This run uses the ASAP7 PDK with modified .lib files. The gates' delay, capacitance and power values were changed, so the results differ from those of the original ASAP7. The other PDK files (.lef, .gds, wire RC) are unchanged.

==> config.mk <==
export PLATFORM = asap7
export DESIGN_NAME = game_flow_controller
export DESIGN_NICKNAME = d
export VERILOG_FILES = /design/src/rtl/game_flow_controller.sv
export SDC_FILE = /design/constraint.sdc
export NUM_CORES = 1
export LEC_CHECK = 0
export BC_NLDM_LIB_FILES = /design/modified/asap7sc7p5t_AO_RVT_FF_nldm_211120.lib /design/modified/asap7sc7p5t_INVBUF_RVT_FF_nldm_220122.lib /design/modified/asap7sc7p5t_OA_RVT_FF_nldm_211120.lib /design/modified/asap7sc7p5t_SIMPLE_RVT_FF_nldm_211120.lib /design/modified/asap7sc7p5t_SEQ_RVT_FF_nldm_220123.lib
export BUFFER_PORTS_ARGS = -buffer_cell BUFx4_ASAP7_75t_R
export CAP_MARGIN = 15
export CORE_ASPECT_RATIO = 0.6
export CORE_MARGIN = 1
export CORE_UTILIZATION = 30
export CORNER = BC
export DETAILED_ROUTE_END_ITERATION = 6
export GPL_ROUTABILITY_DRIVEN = 1
export PLACE_DENSITY = 0.48
export SKIP_LAST_GASP = 1
export SLEW_MARGIN = 20
export SYNTH_ARGS = -nofsm -noshare
export SYNTH_HDL_FRONTEND = slang
export SYNTH_SLANG_ARGS = --single-unit
==> constraint.sdc <==
# times in ps, capacitances in fF
create_clock -name clk -period 321 [get_ports clk]
set_input_delay 0 -clock clk [delete_from_list [all_inputs] [get_ports clk]]
set_output_delay 0 -clock clk [all_outputs]
set_load 2 [all_outputs]
==> src/rtl/game_flow_controller.sv <==
// Top-level Pac-Man game sequencer: owns lives, level and food count, and turns
// frame ticks into per-frame move enables and sprite/score reset pulses.
module game_flow_controller #(
  parameter int unsigned LIVES        = 3,
  parameter int unsigned READY_FRAMES = 120,
  parameter int unsigned DYING_FRAMES = 90,
  parameter int unsigned CLEAR_FRAMES = 60,
  parameter int unsigned PACMAN_DIV   = 2,
  parameter int unsigned GHOST_DIV    = 4,
  parameter logic [11:0] FOOD_TOTAL   = 12'd1000
) (
  input  logic        clk,
  input  logic        rst,
  input  logic        frame_tick,
  input  logic        start_btn,
  input  logic        pacman_is_dead,
  input  logic        food_eaten,
  output logic [2:0]  state,
  output logic        pacman_move_en,
  output logic        ghost_move_en,
  output logic        sprite_reset,
  output logic        score_clear,
  output logic [2:0]  lives_left,
  output logic [3:0]  level,
  output logic [11:0] food_count
);

  typedef enum logic [2:0] {
    S_IDLE        = 3'd0,
    S_READY       = 3'd1,
    S_PLAY        = 3'd2,
    S_DYING       = 3'd3,
    S_LEVEL_CLEAR = 3'd4,
    S_GAME_OVER   = 3'd5
  } state_e;

  localparam int CW = 16;
  localparam logic [CW-1:0] READY_LAST = CW'(READY_FRAMES - 1);
  localparam logic [CW-1:0] DYING_LAST = CW'(DYING_FRAMES - 1);
  localparam logic [CW-1:0] CLEAR_LAST = CW'(CLEAR_FRAMES - 1);
  localparam logic [CW-1:0] PAC_LAST   = CW'(PACMAN_DIV - 1);

  state_e        state_q, state_d;
  logic [CW-1:0] frame_cnt_q, frame_cnt_d;
  logic [CW-1:0] pac_cnt_q, pac_cnt_d;
  logic [CW-1:0] ghost_cnt_q, ghost_cnt_d;
  logic [CW-1:0] ghost_last;
  logic [2:0]    lives_d;
  logic [3:0]    level_d;
  logic [11:0]   food_d, food_inc;
  logic          pac_en_d, ghost_en_d, sprite_reset_d, score_clear_d;

  // Ghosts speed up one frame per level until they move every frame.
  always_comb begin
    ghost_last = '0;
    if (GHOST_DIV > 32'(level) + 32'd1)
      ghost_last = CW'(GHOST_DIV - 32'(level) - 32'd1);
  end

  assign food_inc = (food_count == 12'hFFF) ? food_count : food_count + 12'd1;

  // NOTE: every signal gets a default before the case so no path leaves it
  // unassigned; otherwise synthesis infers a latch to hold the old value.
  always_comb begin
    state_d        = state_q;
    frame_cnt_d    = frame_cnt_q;
    pac_cnt_d      = pac_cnt_q;
    ghost_cnt_d    = ghost_cnt_q;
    lives_d        = lives_left;
    level_d        = level;
    food_d         = food_count;
    pac_en_d       = 1'b0;
    ghost_en_d     = 1'b0;
    sprite_reset_d = 1'b0;
    score_clear_d  = 1'b0;

    unique case (state_q)
      S_IDLE, S_GAME_OVER: begin
        if (start_btn) begin
          state_d        = S_READY;
          frame_cnt_d    = '0;
          lives_d        = 3'(LIVES);
          level_d        = 4'd0;
          food_d         = 12'd0;
          sprite_reset_d = 1'b1;
          score_clear_d  = 1'b1;
        end
      end
      S_READY: begin
        if (frame_tick) begin
          if (frame_cnt_q == READY_LAST) begin
            state_d     = S_PLAY;
            frame_cnt_d = '0;
            pac_cnt_d   = '0;
            ghost_cnt_d = '0;
          end else begin
            frame_cnt_d = frame_cnt_q + CW'(1);
          end
        end
      end
      S_PLAY: begin
        if (pacman_is_dead) begin
          state_d     = S_DYING;
          frame_cnt_d = '0;
          lives_d     = (lives_left == 3'd0) ? 3'd0 : lives_left - 3'd1;
        end else if (food_eaten && food_inc >= FOOD_TOTAL) begin
          state_d     = S_LEVEL_CLEAR;
          frame_cnt_d = '0;
          food_d      = food_inc;
        end else begin
          if (food_eaten) food_d = food_inc;
          // Enables only fire while the game stays in PLAY.
          if (frame_tick) begin
            if (pac_cnt_q >= PAC_LAST) begin
              pac_cnt_d = '0;
              pac_en_d  = 1'b1;
            end else begin
              pac_cnt_d = pac_cnt_q + CW'(1);
            end
            if (ghost_cnt_q >= ghost_last) begin
              ghost_cnt_d = '0;
              ghost_en_d  = 1'b1;
            end else begin
              ghost_cnt_d = ghost_cnt_q + CW'(1);
            end
          end
        end
      end
      S_DYING: begin
        if (frame_tick) begin
          if (frame_cnt_q == DYING_LAST) begin
            frame_cnt_d = '0;
            if (lives_left == 3'd0) begin
              state_d = S_GAME_OVER;
            end else begin
              state_d        = S_READY;
              sprite_reset_d = 1'b1;
            end
          end else begin
            frame_cnt_d = frame_cnt_q + CW'(1);
          end
        end
      end
      S_LEVEL_CLEAR: begin
        if (frame_tick) begin
          if (frame_cnt_q == CLEAR_LAST) begin
            state_d        = S_READY;
            frame_cnt_d    = '0;
            food_d         = 12'd0;
            level_d        = (level == 4'd15) ? 4'd15 : level + 4'd1;
            sprite_reset_d = 1'b1;
          end else begin
            frame_cnt_d = frame_cnt_q + CW'(1);
          end
        end
      end
      default: state_d = S_IDLE;
    endcase
  end

  // NOTE: sequential state uses non-blocking assignments so every register
  // samples the pre-edge values, independent of statement order.
  always_ff @(posedge clk or negedge rst) begin
    if (!rst) begin
      state_q        <= S_IDLE;
      frame_cnt_q    <= '0;
      pac_cnt_q      <= '0;
      ghost_cnt_q    <= '0;
      lives_left     <= 3'(LIVES);
      level          <= 4'd0;
      food_count     <= 12'd0;
      pacman_move_en <= 1'b0;
      ghost_move_en  <= 1'b0;
      sprite_reset   <= 1'b0;
      score_clear    <= 1'b0;
    end else begin
      state_q        <= state_d;
      frame_cnt_q    <= frame_cnt_d;
      pac_cnt_q      <= pac_cnt_d;
      ghost_cnt_q    <= ghost_cnt_d;
      lives_left     <= lives_d;
      level          <= level_d;
      food_count     <= food_d;
      pacman_move_en <= pac_en_d;
      ghost_move_en  <= ghost_en_d;
      sprite_reset   <= sprite_reset_d;
      score_clear    <= score_clear_d;
    end
  end

  assign state = state_q;

endmodule
==> asap7_excerpts/config.mk <==
# Some lines of asap7/config.mk
# A value set with ?= is a default, which the design's own settings replace.
export DONT_USE_CELLS          = *x1p*_ASAP7* *xp*_ASAP7*
export DONT_USE_CELLS          += SDF* ICG*
export PLACE_DENSITY ?= 0.60
export MIN_ROUTING_LAYER       ?= M2
export MIN_CLK_ROUTING_LAYER   ?= M4
export MAX_ROUTING_LAYER       ?= M7
==> asap7_excerpts/tech.lef <==
# Some lines of asap7/lef/asap7_tech_1x_201209.lef
LAYER M2
  TYPE ROUTING ;
  DIRECTION HORIZONTAL ;
  WIDTH 0.018 ;
  PITCH 0.045 0.036 ;
END M2
LAYER M3
  TYPE ROUTING ;
  DIRECTION VERTICAL ;
  PITCH 0.036 ;
  WIDTH 0.018 ;
END M3
LAYER M4
  TYPE ROUTING ;
  DIRECTION HORIZONTAL ;
  PITCH 0.048 ;
  WIDTH 0.024 ;
END M4
LAYER M5
  TYPE ROUTING ;
  DIRECTION VERTICAL ;
  PITCH 0.048 ;
  WIDTH 0.024 ;
END M5
LAYER M6
  TYPE ROUTING ;
  DIRECTION HORIZONTAL ;
  PITCH 0.064 ;
  WIDTH 0.032 ;
END M6
LAYER M7
  TYPE ROUTING ;
  DIRECTION VERTICAL ;
  PITCH 0.064 ;
  WIDTH 0.032 ;
  TYPE ROUTING ;
  DIRECTION VERTICAL ;
END M7
# Some lines of asap7/lef/asap7sc7p5t_28_R_1x_220121a.lef
SITE asap7sc7p5t
  CLASS CORE ;
  SIZE 0.054 BY 0.270 ;
END asap7sc7p5t
==> asap7_excerpts/setRC.tcl <==
# Some lines of asap7/setRC.tcl
# kohm/um and fF/um, for estimates until the routed wires are extracted.
set_layer_rc -layer M2 -resistance 4.62311E-02 -capacitance 1.84542E-01
set_layer_rc -layer M3 -resistance 3.63251E-02 -capacitance 1.53955E-01
set_layer_rc -layer M4 -resistance 2.03083E-02 -capacitance 1.89434E-01
set_layer_rc -layer M5 -resistance 1.93005E-02 -capacitance 1.71593E-01
set_layer_rc -layer M6 -resistance 1.18619E-02 -capacitance 1.76146E-01
set_layer_rc -layer M7 -resistance 1.25311E-02 -capacitance 1.47030E-01
set_wire_rc -signal -resistance 3.23151E-02 -capacitance 1.73323E-01
set_wire_rc -clock -resistance 5.13971E-02 -capacitance 1.44549E-01
==> asap7_excerpts/modified/cells.lib <==
/* modified .lib: these are not the original PDK's values */
/* An excerpt, not the whole library; the values are the modified ones that the flow read. Cells:
   for some kinds of gate, the type with the most instances after synthesis (run 1). Some cells of
   the worst setup path after synthesis (run 1) are included. Some of that path's arcs have their
   delay table, with only the index points near the path's slews and loads. Where several tables fit
   an arc's edges, the slowest sets its delay; tables that set no delay on this path are left out.
   The other tables are samples, cut to their first index points. All files have the units and
   conditions of the first. Other cells, attributes and tables are omitted. */
/* /design/modified/asap7sc7p5t_AO_RVT_FF_nldm_211120.lib (modified) */
library (asap7sc7p5t_AO_RVT_FF_nldm_211120) {
  delay_model : table_lookup;
  capacitive_load_unit (1,ff);
  leakage_power_unit : "1pW";
  time_unit : "1ps";
  voltage_unit : "1V";
  nom_voltage : 0.77;
  lu_table_template (delay_template_7x7_x1) {
    variable_1 : input_net_transition;
    variable_2 : total_output_net_capacitance;
  }
  cell (AO21x1_ASAP7_75t_R) {
    area : 0.08748;
    leakage_power () {
      value : 64.7919;
    }
    pin (Y) {
      direction : output;
      function : "(A1 * A2) + (B)";
      timing () {
        related_pin : "A1";
        timing_sense : positive_unate;
        timing_type : combinational;
        cell_rise (delay_template_7x7_x1) {
          index_1 ("5, 10, 20");
          index_2 ("0.72, 1.44");
          values ( \
            "8.85996, 10.4944", \
            "9.49082, 11.128", \
            "10.5353, 12.2024" \
          );
        }
      }
    }
    pin (A1) {
      direction : input;
      capacitance : 0.79981;
    }
    pin (A2) {
      direction : input;
      capacitance : 0.818083;
    }
    pin (B) {
      direction : input;
      capacitance : 0.818457;
    }
  }
}
/* /design/modified/asap7sc7p5t_INVBUF_RVT_FF_nldm_220122.lib (modified) */
library (asap7sc7p5t_INVBUF_RVT_FF_nldm_211120) {
  lu_table_template (delay_template_7x7_x1) {
    variable_1 : input_net_transition;
    variable_2 : total_output_net_capacitance;
  }
  power_lut_template (power_template_7x7_x1) {
    variable_1 : input_transition_time;
    variable_2 : total_output_net_capacitance;
  }
  cell (BUFx2_ASAP7_75t_R) {
    area : 0.0729;
    leakage_power () {
      value : 49.5778;
    }
    pin (Y) {
      direction : output;
      function : "A";
      timing () {
        related_pin : "A";
        timing_sense : positive_unate;
        timing_type : combinational;
        cell_rise (delay_template_7x7_x1) {
          index_1 ("5, 10");
          index_2 ("1.44, 2.88");
          values ( \
            "11.0364, 13.0254", \
            "12.3625, 14.3464" \
          );
        }
      }
    }
    pin (A) {
      direction : input;
      capacitance : 0.790548;
    }
  }
  cell (INVx1_ASAP7_75t_R) {
    area : 0.04374;
    leakage_power () {
      value : 33.2685;
    }
    pin (Y) {
      direction : output;
      function : "!A";
      timing () {
        related_pin : "A";
        timing_sense : negative_unate;
        timing_type : combinational;
        cell_rise (delay_template_7x7_x1) {
          index_1 ("5, 10, 20");
          index_2 ("0.72, 1.44");
          values ( \
            "5.35398, 7.38976", \
            "6.87759, 9.12331", \
            "9.03379, 12.0168" \
          );
        }
      }
      internal_power () {
        related_pin : "A";
        rise_power (power_template_7x7_x1) {
          index_1 ("5, 10");
          index_2 ("0.72, 1.44, 2.88");
          values ( \
            "0.16392, 0.168822, 0.172845", \
            "0.157827, 0.160777, 0.163763" \
          );
        }
      }
    }
    pin (A) {
      direction : input;
      capacitance : 0.724739;
    }
  }
}
/* /design/modified/asap7sc7p5t_OA_RVT_FF_nldm_211120.lib (modified) */
library (asap7sc7p5t_OA_RVT_FF_nldm_211120) {
  lu_table_template (delay_template_7x7_x1) {
    variable_1 : input_net_transition;
    variable_2 : total_output_net_capacitance;
  }
  cell (OA21x2_ASAP7_75t_R) {
    area : 0.10206;
    leakage_power () {
      value : 87.6108;
    }
    pin (Y) {
      direction : output;
      function : "(A1 * B) + (A2 * B)";
    }
    pin (A1) {
      direction : input;
      capacitance : 0.760579;
    }
    pin (A2) {
      direction : input;
      capacitance : 0.797643;
    }
    pin (B) {
      direction : input;
      capacitance : 0.782675;
    }
  }
  cell (OAI21x1_ASAP7_75t_R) {
    area : 0.11664;
    pin (Y) {
      direction : output;
      function : "(!A1 * !A2) + (!B)";
      timing () {
        related_pin : "B";
        timing_sense : negative_unate;
        timing_type : combinational;
        when : "(!A1 * A2)";
        cell_rise (delay_template_7x7_x1) {
          index_1 ("10, 20, 40");
          index_2 ("0.72, 1.44");
          values ( \
            "3.92384, 4.8127", \
            "5.10626, 6.31526", \
            "6.71131, 8.35536" \
          );
        }
      }
    }
    pin (A1) {
      direction : input;
      capacitance : 1.52423;
    }
    pin (A2) {
      direction : input;
      capacitance : 1.32707;
    }
    pin (B) {
      direction : input;
      capacitance : 1.69603;
    }
  }
}
/* /design/modified/asap7sc7p5t_SIMPLE_RVT_FF_nldm_211120.lib (modified) */
library (asap7sc7p5t_SIMPLE_RVT_FF_nldm_250407) {
  lu_table_template (delay_template_7x7) {
    variable_1 : input_net_transition;
    variable_2 : total_output_net_capacitance;
  }
  power_lut_template (power_template_7x7) {
    variable_1 : input_transition_time;
    variable_2 : total_output_net_capacitance;
  }
  cell (AND3x1_ASAP7_75t_R) {
    area : 0.08748;
    cell_leakage_power : 44.4928;
    leakage_power () {
      value : 44.4928;
    }
    pin (Y) {
      direction : output;
      function : "(A * B * C)";
      timing () {
        related_pin : "A";
        timing_sense : positive_unate;
        timing_type : combinational;
        cell_rise (delay_template_7x7) {
          index_1 ("5, 10");
          index_2 ("0.72, 1.44");
          values ( \
            "10.9034, 12.6755", \
            "11.7726, 13.5349" \
          );
        }
      }
    }
    pin (A) {
      direction : input;
      capacitance : 0.646789;
    }
    pin (B) {
      direction : input;
      capacitance : 0.606323;
    }
    pin (C) {
      direction : input;
      capacitance : 0.638963;
    }
  }
  cell (NAND2x1_ASAP7_75t_R) {
    area : 0.08748;
    cell_leakage_power : 68.6414;
    leakage_power () {
      value : 68.6414;
    }
    pin (Y) {
      direction : output;
      function : "(!A) + (!B)";
      timing () {
        related_pin : "A";
        timing_sense : negative_unate;
        timing_type : combinational;
        cell_rise (delay_template_7x7) {
          index_1 ("5, 10");
          index_2 ("0.72, 1.44");
          values ( \
            "5.19581, 6.53732", \
            "6.29397, 7.64349" \
          );
        }
      }
    }
    pin (A) {
      direction : input;
      capacitance : 1.18688;
    }
    pin (B) {
      direction : input;
      capacitance : 1.1886;
    }
  }
  cell (NOR2x1_ASAP7_75t_R) {
    area : 0.08748;
    cell_leakage_power : 25.6888;
    leakage_power () {
      value : 25.6888;
    }
    pin (Y) {
      direction : output;
      function : "(!A * !B)";
      timing () {
        related_pin : "A";
        timing_sense : negative_unate;
        timing_type : combinational;
        cell_rise (delay_template_7x7) {
          index_1 ("5, 10");
          index_2 ("0.72, 1.44");
          values ( \
            "5.49154, 7.02048", \
            "6.47794, 8.05568" \
          );
        }
      }
    }
    pin (A) {
      direction : input;
      capacitance : 1.44896;
    }
    pin (B) {
      direction : input;
      capacitance : 1.46857;
    }
  }
  cell (OR3x1_ASAP7_75t_R) {
    area : 0.08748;
    cell_leakage_power : 50.9647;
    leakage_power () {
      value : 50.9647;
    }
    pin (Y) {
      direction : output;
      function : "(A) + (B) + (C)";
      internal_power () {
        related_pin : "C";
        rise_power (power_template_7x7) {
          index_1 ("5, 10");
          index_2 ("0.72, 1.44");
          values ( \
            "0.346977, 0.358332", \
            "0.338339, 0.347368" \
          );
        }
      }
    }
    pin (A) {
      direction : input;
      capacitance : 0.68638;
    }
    pin (B) {
      direction : input;
      capacitance : 0.643846;
    }
    pin (C) {
      direction : input;
      capacitance : 0.678581;
    }
  }
  cell (OR4x1_ASAP7_75t_R) {
    area : 0.10206;
    pin (Y) {
      direction : output;
      function : "(A) + (B) + (C) + (D)";
      timing () {
        related_pin : "D";
        timing_sense : positive_unate;
        timing_type : combinational;
        cell_fall (delay_template_7x7) {
          index_1 ("10, 20, 40, 80");
          index_2 ("1.44, 2.88, 5.76");
          values ( \
            "36.7265, 42.651, 52.6339", \
            "38.6342, 44.5585, 54.5232", \
            "41.7059, 47.7156, 57.7653", \
            "46.0962, 52.256, 62.5227" \
          );
        }
      }
    }
    pin (A) {
      direction : input;
      capacitance : 0.689777;
    }
    pin (B) {
      direction : input;
      capacitance : 0.644327;
    }
    pin (C) {
      direction : input;
      capacitance : 0.642951;
    }
    pin (D) {
      direction : input;
      capacitance : 0.661965;
    }
  }
  cell (OR5x2_ASAP7_75t_R) {
    area : 0.13122;
    pin (Y) {
      direction : output;
      function : "(A) + (B) + (C) + (D) + (E)";
      timing () {
        related_pin : "E";
        timing_sense : positive_unate;
        timing_type : combinational;
        cell_fall (delay_template_7x7) {
          index_1 ("20, 40");
          index_2 ("2.88, 5.76");
          values ( \
            "56.2586, 63.4728", \
            "59.3384, 66.5546" \
          );
        }
      }
    }
    pin (A) {
      direction : input;
      capacitance : 0.595626;
    }
    pin (B) {
      direction : input;
      capacitance : 0.54867;
    }
    pin (C) {
      direction : input;
      capacitance : 0.546582;
    }
    pin (D) {
      direction : input;
      capacitance : 0.546451;
    }
    pin (E) {
      direction : input;
      capacitance : 0.590523;
    }
  }
  cell (TIEHIx1_ASAP7_75t_R) {
    area : 0.04374;
    cell_leakage_power : 0.467017;
    leakage_power () {
      value : 0.467017;
    }
    pin (H) {
      direction : output;
      function : "1";
    }
  }
}
/* /design/modified/asap7sc7p5t_SEQ_RVT_FF_nldm_220123.lib (modified) */
library (asap7sc7p5t_SEQ_RVT_FF_nldm_220123) {
  lu_table_template (delay_template_7x7) {
    variable_1 : input_net_transition;
    variable_2 : total_output_net_capacitance;
  }
  power_lut_template (passive_power_template_7x1) {
    variable_1 : input_transition_time;
  }
  cell (DFFASRHQNx1_ASAP7_75t_R) {
    area : 0.37908;
    leakage_power () {
      value : 101.056;
    }
    pin (QN) {
      direction : output;
      function : "IQN";
      timing () {
        related_pin : "CLK";
        timing_sense : non_unate;
        timing_type : rising_edge;
        cell_fall (delay_template_7x7) {
          index_1 ("5, 10");
          index_2 ("5.76, 11.52");
          values ( \
            "41.7285, 53.225", \
            "42.8644, 54.3605" \
          );
        }
      }
    }
    pin (CLK) {
      direction : input;
      capacitance : 0.503152;
      internal_power () {
        when : "(!D * !RESETN * !SETN * !QN)";
        rise_power (passive_power_template_7x1) {
          index_1 ("5, 10");
          values ( \
            "0.531855, 0.524159" \
          );
        }
      }
    }
    pin (D) {
      direction : input;
      capacitance : 0.623429;
    }
    pin (RESETN) {
      direction : input;
      capacitance : 0.802909;
    }
    pin (SETN) {
      direction : input;
      capacitance : 1.16446;
    }
    ff (IQN,IQNN) {
      clear : "!SETN";
      clocked_on : "CLK";
      next_state : "!D";
      preset : "!RESETN";
    }
  }
}
Results with the modified .lib:
# Use of the excerpt's cells after synthesis (run 1)
[synth_cells_by_type] cell_type="INVx1" n=52 total_area_um2=2.274
[synth_cells_by_type] cell_type="DFFASRHQNx1" n=45 total_area_um2=17.059
[synth_cells_by_type] cell_type="OR3x1" n=23 total_area_um2=2.012
[synth_cells_by_type] cell_type="AO21x1" n=21 total_area_um2=1.837
[synth_cells_by_type] cell_type="OA21x2" n=16 total_area_um2=1.633
[synth_cells_by_type] cell_type="AND3x1" n=16 total_area_um2=1.400
[synth_cells_by_type] cell_type="OR4x1" n=13 total_area_um2=1.327
[synth_cells_by_type] cell_type="BUFx2" n=13 total_area_um2=0.948
[synth_cells_by_type] cell_type="OAI21x1" n=12 total_area_um2=1.400
[synth_cells_by_type] cell_type="NOR2x1" n=11 total_area_um2=0.962
[synth_cells_by_type] cell_type="NAND2x1" n=10 total_area_um2=0.875
[synth_cells_by_type] cell_type="OR5x2" n=1 total_area_um2=0.131
[synth_cells_by_type] cell_type="TIEHIx1" n=1 total_area_um2=0.044
[synth_cells_by_type] cell_type="other types (19)" n=107 total_area_um2=13.632
[synth_cells_by_type] cell_type="total" n=341 total_area_um2=45.533

# Worst setup path after synthesis (run 1), arc by arc
# Ideal clock, no wire load.
[synth_path_start] kind="reg2reg" launch_clk_at_ps=0.0
[synth_path_arcs] cell_type="DFFASRHQNx1" pins="CLK -> QN" edges="rise -> fall" input_transition_ps=0.0 load_cap_fF=6.42 arc_delay_ps=41.9
[synth_path_arcs] cell_type="OR4x1" pins="C -> Y" edges="fall -> fall" input_transition_ps=32.2 load_cap_fF=3.65 arc_delay_ps=49.5
[synth_path_arcs] cell_type="OR5x2" pins="E -> Y" edges="fall -> fall" input_transition_ps=31.0 load_cap_fF=4.40 arc_delay_ps=61.8
[synth_path_arcs] cell_type="OR4x2" pins="D -> Y" edges="fall -> fall" input_transition_ps=27.8 load_cap_fF=5.03 arc_delay_ps=53.1
[synth_path_arcs] cell_type="OR5x1" pins="E -> Y" edges="fall -> fall" input_transition_ps=27.2 load_cap_fF=1.95 arc_delay_ps=50.0
[synth_path_arcs] cell_type="OR4x1" pins="D -> Y" edges="fall -> fall" input_transition_ps=22.8 load_cap_fF=1.70 arc_delay_ps=40.1
[synth_path_arcs] cell_type="OAI21x1" pins="B -> Y" edges="fall -> rise" input_transition_ps=18.9 load_cap_fF=0.62 arc_delay_ps=4.8
[synth_path_end] arrival_time_ps=301.1 required_ps=310.0 setup_slack_ps=8.9

Results with the modified .lib:
==> results.md, run 1 <==
* Area growth, synth to finish at 19.66%
* Clk Latency, worst-skew pair at 40 ps
* Yosys cell types at 32
* PwrDens at 24440 nW/um^2
* CP Cell Sequence: OR4x1 -> OR5x2 -> OR4x2 -> BUFx3 -> OR4x1 -> OR4x1 -> OAI21x1
* Min setup slack post-route at 30.66 ps
* Largest family of logic cells by synthesized area: compound AO/OA/AOI/OAI gates
* Routed wl M4 at 73 um
* Final slew viol count at 0
* Crit path kind: register to register
* Required @ worst endpoint at approximately 350 ps
* Top-count cell post-synth: INVx1
* M2 wire length at 573 um
* Synth top area share at a little under two fifths
* Clock Skew at 3.515 ps
* Reg2reg setup slack at 31 ps
* Most frequent CP cell: OR4x1
* Die width at around 18 um
* Die Ht at ~12 um
* Setup TNS at 0 ps
* Vias in the first global route at roughly 3200
* Adder-cell area share of the yosys netlist at 0%
* Reg-to-Reg Start: frame_cnt_q[3]$_DFFE_PN0P_
* Vias per std cell at ~7.3
* Initial DRC count at 71
* GRT Residual Overflow at 0
* Synth area leaders: DFFASRHQNx1 (37%), AOI211x1 (6.1%), INVx1 (5.0%)
* Hold-fix buffers, CTS at 13
* Relative slew margins at ~58%
* CP Buf/Inv Count at 1
* Final Power at ~0.0013 W
* Reg2reg path depth at 7
* Area of the die at around 210 sq um
* Synth Instances at 341
* Post-synth top cells: INVx1 (52), DFFASRHQNx1 (45), OR3x1 (23)
* Row count at 35
* Core area at about 150 sq um
* Hold wc startpoint: frame_tick
* DRC viols at 0
* Area leader, netlist: DFFASRHQNx1
* Compound-cell area share of the yosys netlist at between 20% and 30%
* Worst min path class: primary input to register
* Leak at about 19 nW
* Hold Path Cell Cnt at 5
* Worst Hold End: ghost_move_en$_DFF_PN0_
* CTS tree: done
* R2R Path End: frame_cnt_q[14]$_DFFE_PN0P_
* Postcts setup bufs at 0
* Post-CTS sizing at 0
* Fin. Hold Viols at 0
* Max VDD drop at between 5000 and 6000 uV
* Synth Register Bits at 45
* DRT antenna net count at 0
* Worst-path fanout max at 6
* Status: complete, no violations
* I/O Buffers at 31
* DP Wirelength at slightly below 800 um
* Crit path capture type: register
* WL/cell at between 2 and 2.5 um
* CTS Root Cell: BUFx4
* Vias at about 3700
* Top Family by Delay on Critical Path: simple AND/OR/NAND/NOR gates
* Fmax at approximately 3400 MHz
* Simple-Gate Fraction of Synth Area at 25.94%
* CTS max path bufs at 2
* Setup violations, final at 0
* Async set-reset flop share out of synthesis at between 90% and 100%
* WP data arrival at 320 ps
* Clock sinks at 45
* Seq/Total Area, Yosys at between 30% and 40%
* Final GP Congestion at 0.5375
* M3 wire length at around 440 um
* Num CTS Buffers at 5
* Crit path time final at ~290 ps
* DRT Wirelength at about 1100 um
* DRT Pass-1 Iters at 3
* Final antenna diode count at 0
* Clk slew on worst S/H paths at just over 20 ps
* Ys flop type: DFFASRHQNx1
* H-tree depth at 2
* Yosys synthesis warning count at 1
* GRT Overall Usage at under 10%
* Critical Path Slowest Stage Cell: OR5x2
* Final period util at 90.45%
* Area of the mapped netlist at 45.53 sq um
* Place WS at roughly 35 ps
* Share of cells above drive strength 1 at between 20% and 30%
* First-pass GRT wire length at 1748 um
* Crit path largest cell delay at 54 ps
* Largest net degree at the start of global routing at 44
* Number of max-cap violations at 0
* Slew of the pin with the lowest slew margin at roughly 130 ps
* Startpoint Class: register
* Ports at 32
* Syn_area_per_cell at around 0.13 sq um
* Initial Util at 30.35%
* Fillers at roughly 770
* Nets@finish at approximately 440
* XOR/XNOR share of the synthesized area at 0%
* RSZ-0062 raised after global routing: no
[placed cells by master (no fill, tap or decap)]
cell	instances
OR5x2	1
NOR2x1	11
AOI21x1	6
OAI21x1	12
OA21x2	16
OA31x2	2
OR3x1	23
AO22x1	1
AND4x1	7
OR2x2	17
NAND2x1	10
OAI22x1	11
BUFx3	12
AND5x1	4
INVx3	2
BUFx4f	1
OR4x1	13
AO211x2	1
OA22x2	1
BUFx4	36
INVx1	52
BUFx2	13
AO31x2	2
AND3x1	16
AO21x1	21
NOR3x1	4
NAND3x1	1
OR4x2	1
TIEHIx1	45
OR5x1	4
AO221x1	1
AOI211x1	16
AND2x2	12
AO32x1	3
OA211x2	13
DFFASRHQNx1	45
[how the worst max path moves through the flow]
stage,start,endpoint,slack [ps],cells past startpoint
6_report,frame_cnt_q[3]$_DFFE_PN0P_,frame_cnt_q[14]$_DFFE_PN0P_,31,7
5_1_grt,frame_cnt_q[3]$_DFFE_PN0P_,frame_cnt_q[14]$_DFFE_PN0P_,28,7
4_1_cts,frame_cnt_q[3]$_DFFE_PN0P_,frame_cnt_q[14]$_DFFE_PN0P_,33,7
3_5_place_dp,frame_cnt_q[3]$_DFFE_PN0P_,frame_cnt_q[14]$_DFFE_PN0P_,35,7
3_3_place_gp,frame_cnt_q[3]$_DFFE_PN0P_,frame_cnt_q[14]$_DFFE_PN0P_,37,7
2_1_floorplan,frame_cnt_q[2]$_DFFE_PN0P_,frame_cnt_q[15]$_DFFE_PN0P_,9,6
[stage by stage]
step	hold slack [ps]	instance area, sq um	util, %	instances
2_1_floorplan	-19.09	47.46	-	385
3_3_place_gp	18.08	52.77	35.17	485
3_5_place_dp	18.14	52.77	35.17	485
4_1_cts	0.9798	54.49	36.32	506
5_1_grt	0.9945	54.49	36.32	506
6_report	0.8754	54.49	36.32	506
[worst min-delay path, stage by stage]
cell     delay [ps]
BUFx2             9
BUFx4            16
BUFx2            13
NAND2x1           6
NOR2x1            5
[routing by layer]
layer / up-vias / part of all wire [%] / track usage (%)
M5: 0 / 1.8 / 1.051
M6: 0 / 0 / 0
M1: 1373 / - / -
M2: 2130 / 52 / 19.49
M4: 23 / 6.6 / 1.455
M3: 169 / 40 / 10.49
M7: - / 0 / 0
[power by group]
group | switching (W) | internal (W) | total, W
registers | 0.0000513 | 0.000311 | 0.000363
logic | 0.000419 | 0.000386 | 0.000805
clock network | 0.0000789 | 0.0000850 | 0.000164
[final cells by class]
type / count / area [sq um] / share of cell area (%)
tie: 45 / 1.968 / 3.613
clock inverter: 2 / 0.1458 / 0.2676
tap: 70 / 2.041 / 3.746
inverter: 52 / 2.274 / 4.174
timing repair buffer: 56 / 5.161 / 9.473
sequential: 45 / 17.06 / 31.31
clock buffer: 6 / 0.6269 / 1.151
multi-input combinational: 230 / 25.21 / 46.27
[kinds of logic (layout without fill, tap and decap cells)]
| group | Yosys count | count (layout) |
|---|---|---|
| AO/OA/AOI/OAI | 106 | 106 |
| buffers and inverters | 65 | 116 |
| flip-flops | 45 | 45 |
| other | 1 | 45 |
| AND/OR/NAND/NOR | 124 | 124 |
[registers in the layout, indices dropped and copies added (netlist names)]
signal / cells
food_count: 12
frame_cnt_q: 16
ghost_cnt_q: 2
ghost_move_en: 1
level: 4
lives_left: 3
pac_cnt_q: 1
pacman_move_en: 1
score_clear: 1
sprite_reset: 1
state: 3
(Power assumes the default switching activity.)
==> inputs of run 2 (changes only) <==
- clock period: 321 -> 260 ps (I/O delays scaled with it)
Results with the modified .lib:
==> results.md, run 2 (synthesized netlist as in run 1, its figures left out) <==
* Clk Latency, worst-skew pair at 40 ps (about the same)
* Clock Skew at 3.460 ps (-0.05527 ps)
* Vias per std cell at 7.145 (-2.2%)
* Area of the die at 206.6 sq um (unchanged)
* Placed inst area at 53.81 sq um (+2.0%)
* Required @ worst endpoint at 290 ps (-60 ps)
* Number of max-cap violations at 0 (unchanged)
* DRC viols at 0 (unchanged)
* Initial DRC count at 132 (+86%)
* Most frequent cells in the layout: INVx1 (52), DFFASRHQNx1 (45), TIEHIx1 (45), BUFx4 (36), OR3x1 (23)
* Final core utilization at 37.02% (+0.70 points)
* DRT Wirelength at 1071 um (-3.4%)
* Crit path time final at 257.9 ps (-32.41 ps)
* Worst min path class: primary input to register
* Final period util at 99.20% (+8.8 points)
* Largest net degree at the start of global routing at 44 (unchanged)
* Num CTS Buffers at 5 (unchanged)
* I/O Buffers at 31 (unchanged)
* Min setup slack post-route at 2.068 ps (-28.59 ps)
* Fin. Hold Viols at 0 (unchanged)
* Share of cells above drive strength 1 at 31.39% (+1.6 points)
* Die Ht at 11.54 um (unchanged)
* Largest register FFs at 16 (unchanged)
* Place WS at 3.162 ps (-31.96 ps)
* Fmax at 3877 MHz (+13%)
* GRT Residual Overflow at 0 (unchanged)
* Final slew viol count at 0 (unchanged)
* Setup violations, final at 0 (unchanged)
* Largest Register: frame_cnt_q
* DRT Pass-1 Iters at 4 (+1)
* Crit path kind: register to register
* Register area at 17.06 sq um (unchanged)
* Die width at 17.90 um (unchanged)
* Ports at 32 (unchanged)
* Startpoint Class: register
* Vias at 3687 (-0.22%)
* DP Wirelength at 787.2 um (-0.77%)
* Nets@finish at 451 (+2.3%)
* Slew of the pin with the lowest slew margin at 131.6 ps (-1.814 ps)
* First-pass GRT wire length at 1695 um (-3.0%)
* Relative slew margins at 58.89% (+0.57 points)
* CP startpoint: frame_cnt_q[3]$_DFFE_PN0P_
* Max VDD drop at 6862 uV (+16%)
* Commonest non-fill, non-tap cell in the layout: INVx1
* CTS max path bufs at 2 (unchanged)
* Reg-to-Reg Start: frame_cnt_q[3]$_DFFE_PN0P_
* Crit path capture type: register
* Final antenna diode count at 0 (unchanged)
* Clk slew on worst S/H paths at 19 ps (about the same)
* CTS Root Cell: BUFx4
* RSZ-0062 raised after global routing: yes
* Status: complete, no violations
* Initial Util at 30.35% (unchanged)
* DRT antenna net count at 0 (unchanged)
* R2R Path End: frame_cnt_q[14]$_DFFE_PN0P_
* Vias in the first global route at 3137 (-1.2%)
* Final Instance Area at 55.54 sq um (+1.9%)
* Final GP Congestion at 0.5508 (+2.5%)
* Top Registers: frame_cnt_q: 16 flops, food_count: 12 flops, level: 4 flops
* GRT Overall Usage at 6.377% (-0.22 points)
* Core area at 150.0 sq um (unchanged)
* Reg2reg path depth at 6 (-1)
* Area growth, synth to finish at 21.97%
* Postcts setup bufs at 0 (unchanged)
* Worst-path fanout max at 3 (-3)
* Reg2reg setup slack at 2 ps (-29 ps)
* PwrDens at 30360 nW/um^2 (+24%)
* Fillers at 730 (-4.9%)
* WP data arrival at 288 ps (-31 ps)
* Post-CTS sizing at 0 (unchanged)
* Clock sinks at 45 (unchanged)
* Multi-input gate area in the final layout at 25.21 sq um (unchanged)
* H-tree depth at 2 (unchanged)
* Worst Hold Slack at 1.113 ps (+0.2377 ps)
* WL/cell at 2.076 um (-5.3%)
* CTS tree: done
* Leak at 19.64 nW (+5.0%)
* End point of the critical path: frame_cnt_q[14]$_DFFE_PN0P_
* Row count at 35 (unchanged)
* Final Power at 0.001686 W (+27%)
## run 2: cell types whose count changed in the layout (fill, tap and decap cells not counted)
cell	previous run	this run
BUFx3	12	19
BUFx4f	1	0
BUFx6f	0	3
INVx3	2	0
INVx4	0	3
## run 2: power breakdown
part	switching [W]	internal, W
Sequential	0.0000645	0.000384
Clock	0.000103	0.0000919
Combinational	0.000523	0.000520
Total	0.000690	0.000996
## run 2: timing repair
action                     in CTS  in global routing
hold buffers                   13                  0
hold endpoints to repair       62                  0
setup endpoints to repair       0                  2
## run 2: worst min-delay path by stage
stage | from | to | slack, ps | cells after the start
after detailed placement | frame_tick | pacman_move_en$_DFF_PN0_ | 18 | 2
after CTS | frame_tick | ghost_move_en$_DFF_PN0_ | 0.6 | 5
after global placement | frame_tick | pacman_move_en$_DFF_PN0_ | 18 | 2
final | frame_tick | sprite_reset$_DFF_PN0_ | 1 | 4
after global routing | frame_tick | ghost_move_en$_DFF_PN0_ | 1 | 5
after floorplan | rst | lives_left[0]$_DFFE_PN1P_ | -19 | 0
## run 2: critical path, cell delays in order (launching register included)
cell	delay, ps
DFFASRHQNx1	34
OR4x1	40
OR5x2	47
OR4x2	45
OR4x1	40
OR4x1	39
OAI21x1	5
## run 2: cell type report
class | count | area share, %
sequential | 45 | 30.72
clock inverter | 3 | 0.4726
tie | 45 | 3.544
multi-input combinational | 230 | 45.39
tap | 70 | 3.676
clock buffer | 5 | 0.9189
inverter | 52 | 4.096
timing repair buffer | 66 | 11.18
## run 2: stage by stage
step,TNS [ps],cells
global placement,0,495
detailed placement,0,495
global route,-6.924,516
floorplan,-90.24,385
CTS,0,516
finish,0,516
## run 2: metal layers
metal	wire (um)	track usage, %	part of all wire [%]
M7	0	0	0
M6	0	0	0
M5	20	1.210	1.9
M4	77	1.587	7.2
M3	421	9.960	39
M2	552	18.74	52
==> inputs of run 3 (changes only) <==
- CORE_ASPECT_RATIO: 0.6 -> 1.1
Results with the modified .lib:
==> results.md, run 3 (synthesized netlist as in run 1, its figures left out) <==
* Largest net degree at the start of global routing at 44 (unchanged)
* Required @ worst endpoint at 289 ps (-2 ps)
* Largest Register: frame_cnt_q
* Vias per std cell at 6.780 (-5.1%)
* Fin. Hold Viols at 0 (unchanged)
* First-pass GRT wire length at 1707 um (+0.71%)
* Final antenna diode count at 0 (unchanged)
* Status: complete, no violations
* Crit path kind: register to register
* DRT Wirelength at 1060 um (-1.0%)
* I/O Buffers at 31 (unchanged)
* Hold wc startpoint: frame_tick
* Routed wl M4 at 65 um (-16%)
* Number of max-cap violations at 0 (unchanged)
* Most frequent cells in the layout: INVx1 (55), DFFASRHQNx1 (45), TIEHIx1 (45), BUFx4 (36), OR3x1 (23)
* Max VDD drop at 7346 uV (+7.0%)
* Clock Skew at 3.177 ps (-0.2831 ps)
* Area of the die at 205.1 sq um (-0.75%)
* Worst-path fanout max at 3 (unchanged)
* Slew of the pin with the lowest slew margin at 132.0 ps (+0.4586 ps)
* Nets@finish at 451 (unchanged)
* GRT Overall Usage at 6.380% (about the same)
* Share of cells above drive strength 1 at 30.72% (-0.67 points)
* Reg2reg setup slack at 5 ps (+3 ps)
* CTS max path bufs at 2 (unchanged)
* Crit path capture type: register
* Clk Latency, worst-skew pair at 39 ps (about the same)
* Top Registers: frame_cnt_q: 16 flops, food_count: 12 flops, level: 4 flops
* Vias in the first global route at 3260 (+3.9%)
* Worst min path class: primary input to register
* Clk slew on worst S/H paths at 17 ps (-2 ps)
* Vias at 3661 (-0.71%)
* GRT Residual Overflow at 0 (unchanged)
* PwrDens at 29480 nW/um^2 (-2.9%)
* RSZ-0062 raised after global routing: yes
* Largest register FFs at 16 (unchanged)
* M2 wire length at 451 um (-18%)
* M3 wire length at 527 um (+25%)
* DRT Pass-1 Iters at 3 (-1)
* CP startpoint: frame_cnt_q[3]$_DFFE_PN0P_
* DP Wirelength at 753.5 um (-4.3%)
* Area growth, synth to finish at 23.09%
* Final GP Congestion at 0.5389 (-2.2%)
* Final slew viol count at 0 (unchanged)
* Fmax at 3920 MHz (+1.1%)
* H-tree depth at 2 (unchanged)
* CTS Root Cell: BUFx4
* Setup violations, final at 0 (unchanged)
* Worst Hold Slack at 1.874 ps (+0.7609 ps)
* Commonest non-fill, non-tap cell in the layout: INVx1
* Final period util at 98.11% (-1.1 points)
* Initial Util at 30.62% (+0.27 points)
* Reg-to-Reg Start: frame_cnt_q[3]$_DFFE_PN0P_
* Core area at 148.7 sq um (-0.88%)
* WL/cell at 1.963 um (-5.4%)
* Setup TNS at 0 ps (unchanged)
* CTS tree: done
* Relative slew margins at 58.74% (-0.14 points)
* Leak at 19.46 nW (-0.90%)
* DRT antenna net count at 0 (unchanged)
* Startpoint Class: register
* Num CTS Buffers at 5 (unchanged)
* Initial DRC count at 102 (-23%)
* DRC viols at 0 (unchanged)
* Die Ht at 14.92 um (+29%)
* Ports at 32 (unchanged)
* Crit path time final at 255.1 ps (-2.859 ps)
* Clock sinks at 45 (unchanged)
* WP data arrival at 284 ps (-5 ps)
* Die width at 13.75 um (-23%)
* Row count at 47 (+34%)
* Post-CTS sizing at 0 (unchanged)
[run 3: area by class of cell]
| cell class | count | area, sq um |
|---|---|---|
| Sequential cell | 45 | 17.06 |
| Inverter | 52 | 2.274 |
| Tap cell | 94 | 2.741 |
| Tie cell | 45 | 1.968 |
| Timing Repair Buffer | 66 | 6.153 |
| Fill cell | 754 | 92.66 |
| Clock buffer | 5 | 0.5103 |
| Multi-Input combinational cell | 230 | 25.21 |
| Clock inverter | 3 | 0.1312 |
[run 3: stage by stage]
step           instances  total power [W]  util, %  setup WS, ps  area [sq um]
2_1_floorplan        385         0.001242        -        -37.74         47.46
5_1_grt              540         0.001709    37.69        -1.288         56.05
6_report             540         0.001652    37.69         4.927         56.05
4_1_cts              539         0.001662    37.63         2.287         55.96
3_5_place_dp         518         0.001479    36.56         3.612         54.37
3_3_place_gp         518         0.001477    36.56         5.529         54.37
[run 3: layer usage]
metal  up-vias  GRT usage, %  share of wire [%]
M1        1393             -                  -
M2        2106         14.94                 43
M3         146         12.63                 50
M4          16         2.197                6.1
M5           0         1.240                1.4
M6           0             0                  0
M7           -             0                  0
[run 3: what timing repair did]
item | 4_1_cts | 5_1_grt
hold buffers | 13 | 0
setup buffers | 0 | 1
hold endpoints to repair | 60 | 0
setup endpoints to repair | 0 | 2
[run 3: power breakdown]
part / internal, W / switching, W / total [W]
clock: 0.0000868 / 0.0000884 / 0.000175
sequential: 0.000385 / 0.0000548 / 0.000440
combinational: 0.000510 / 0.000528 / 0.00104
total: 0.000981 / 0.000671 / 0.00165
[run 3: worst paths after layout]
path / end / cells past startpoint
worst min-delay path: sprite_reset$_DFF_PN0_ / 4
min in group asynchronous: lives_left[0]$_DFFE_PN1P_ / 5
worst min register to register: lives_left[2]$_DFFE_PN0P_ / 1
max in group asynchronous: food_count[11]$_DFFE_PN0P_ / 5
worst max-delay path: frame_cnt_q[15]$_DFFE_PN0P_ / 6
worst max register to register: frame_cnt_q[15]$_DFFE_PN0P_ / 6
[run 3: critical path, cell delays in order (launching register included)]
cell and delay, ps:
DFFASRHQNx1 33, OR4x1 39, OR5x2 46, OR4x2 44, OR5x1 41, OR4x1 37, OAI21x1 5
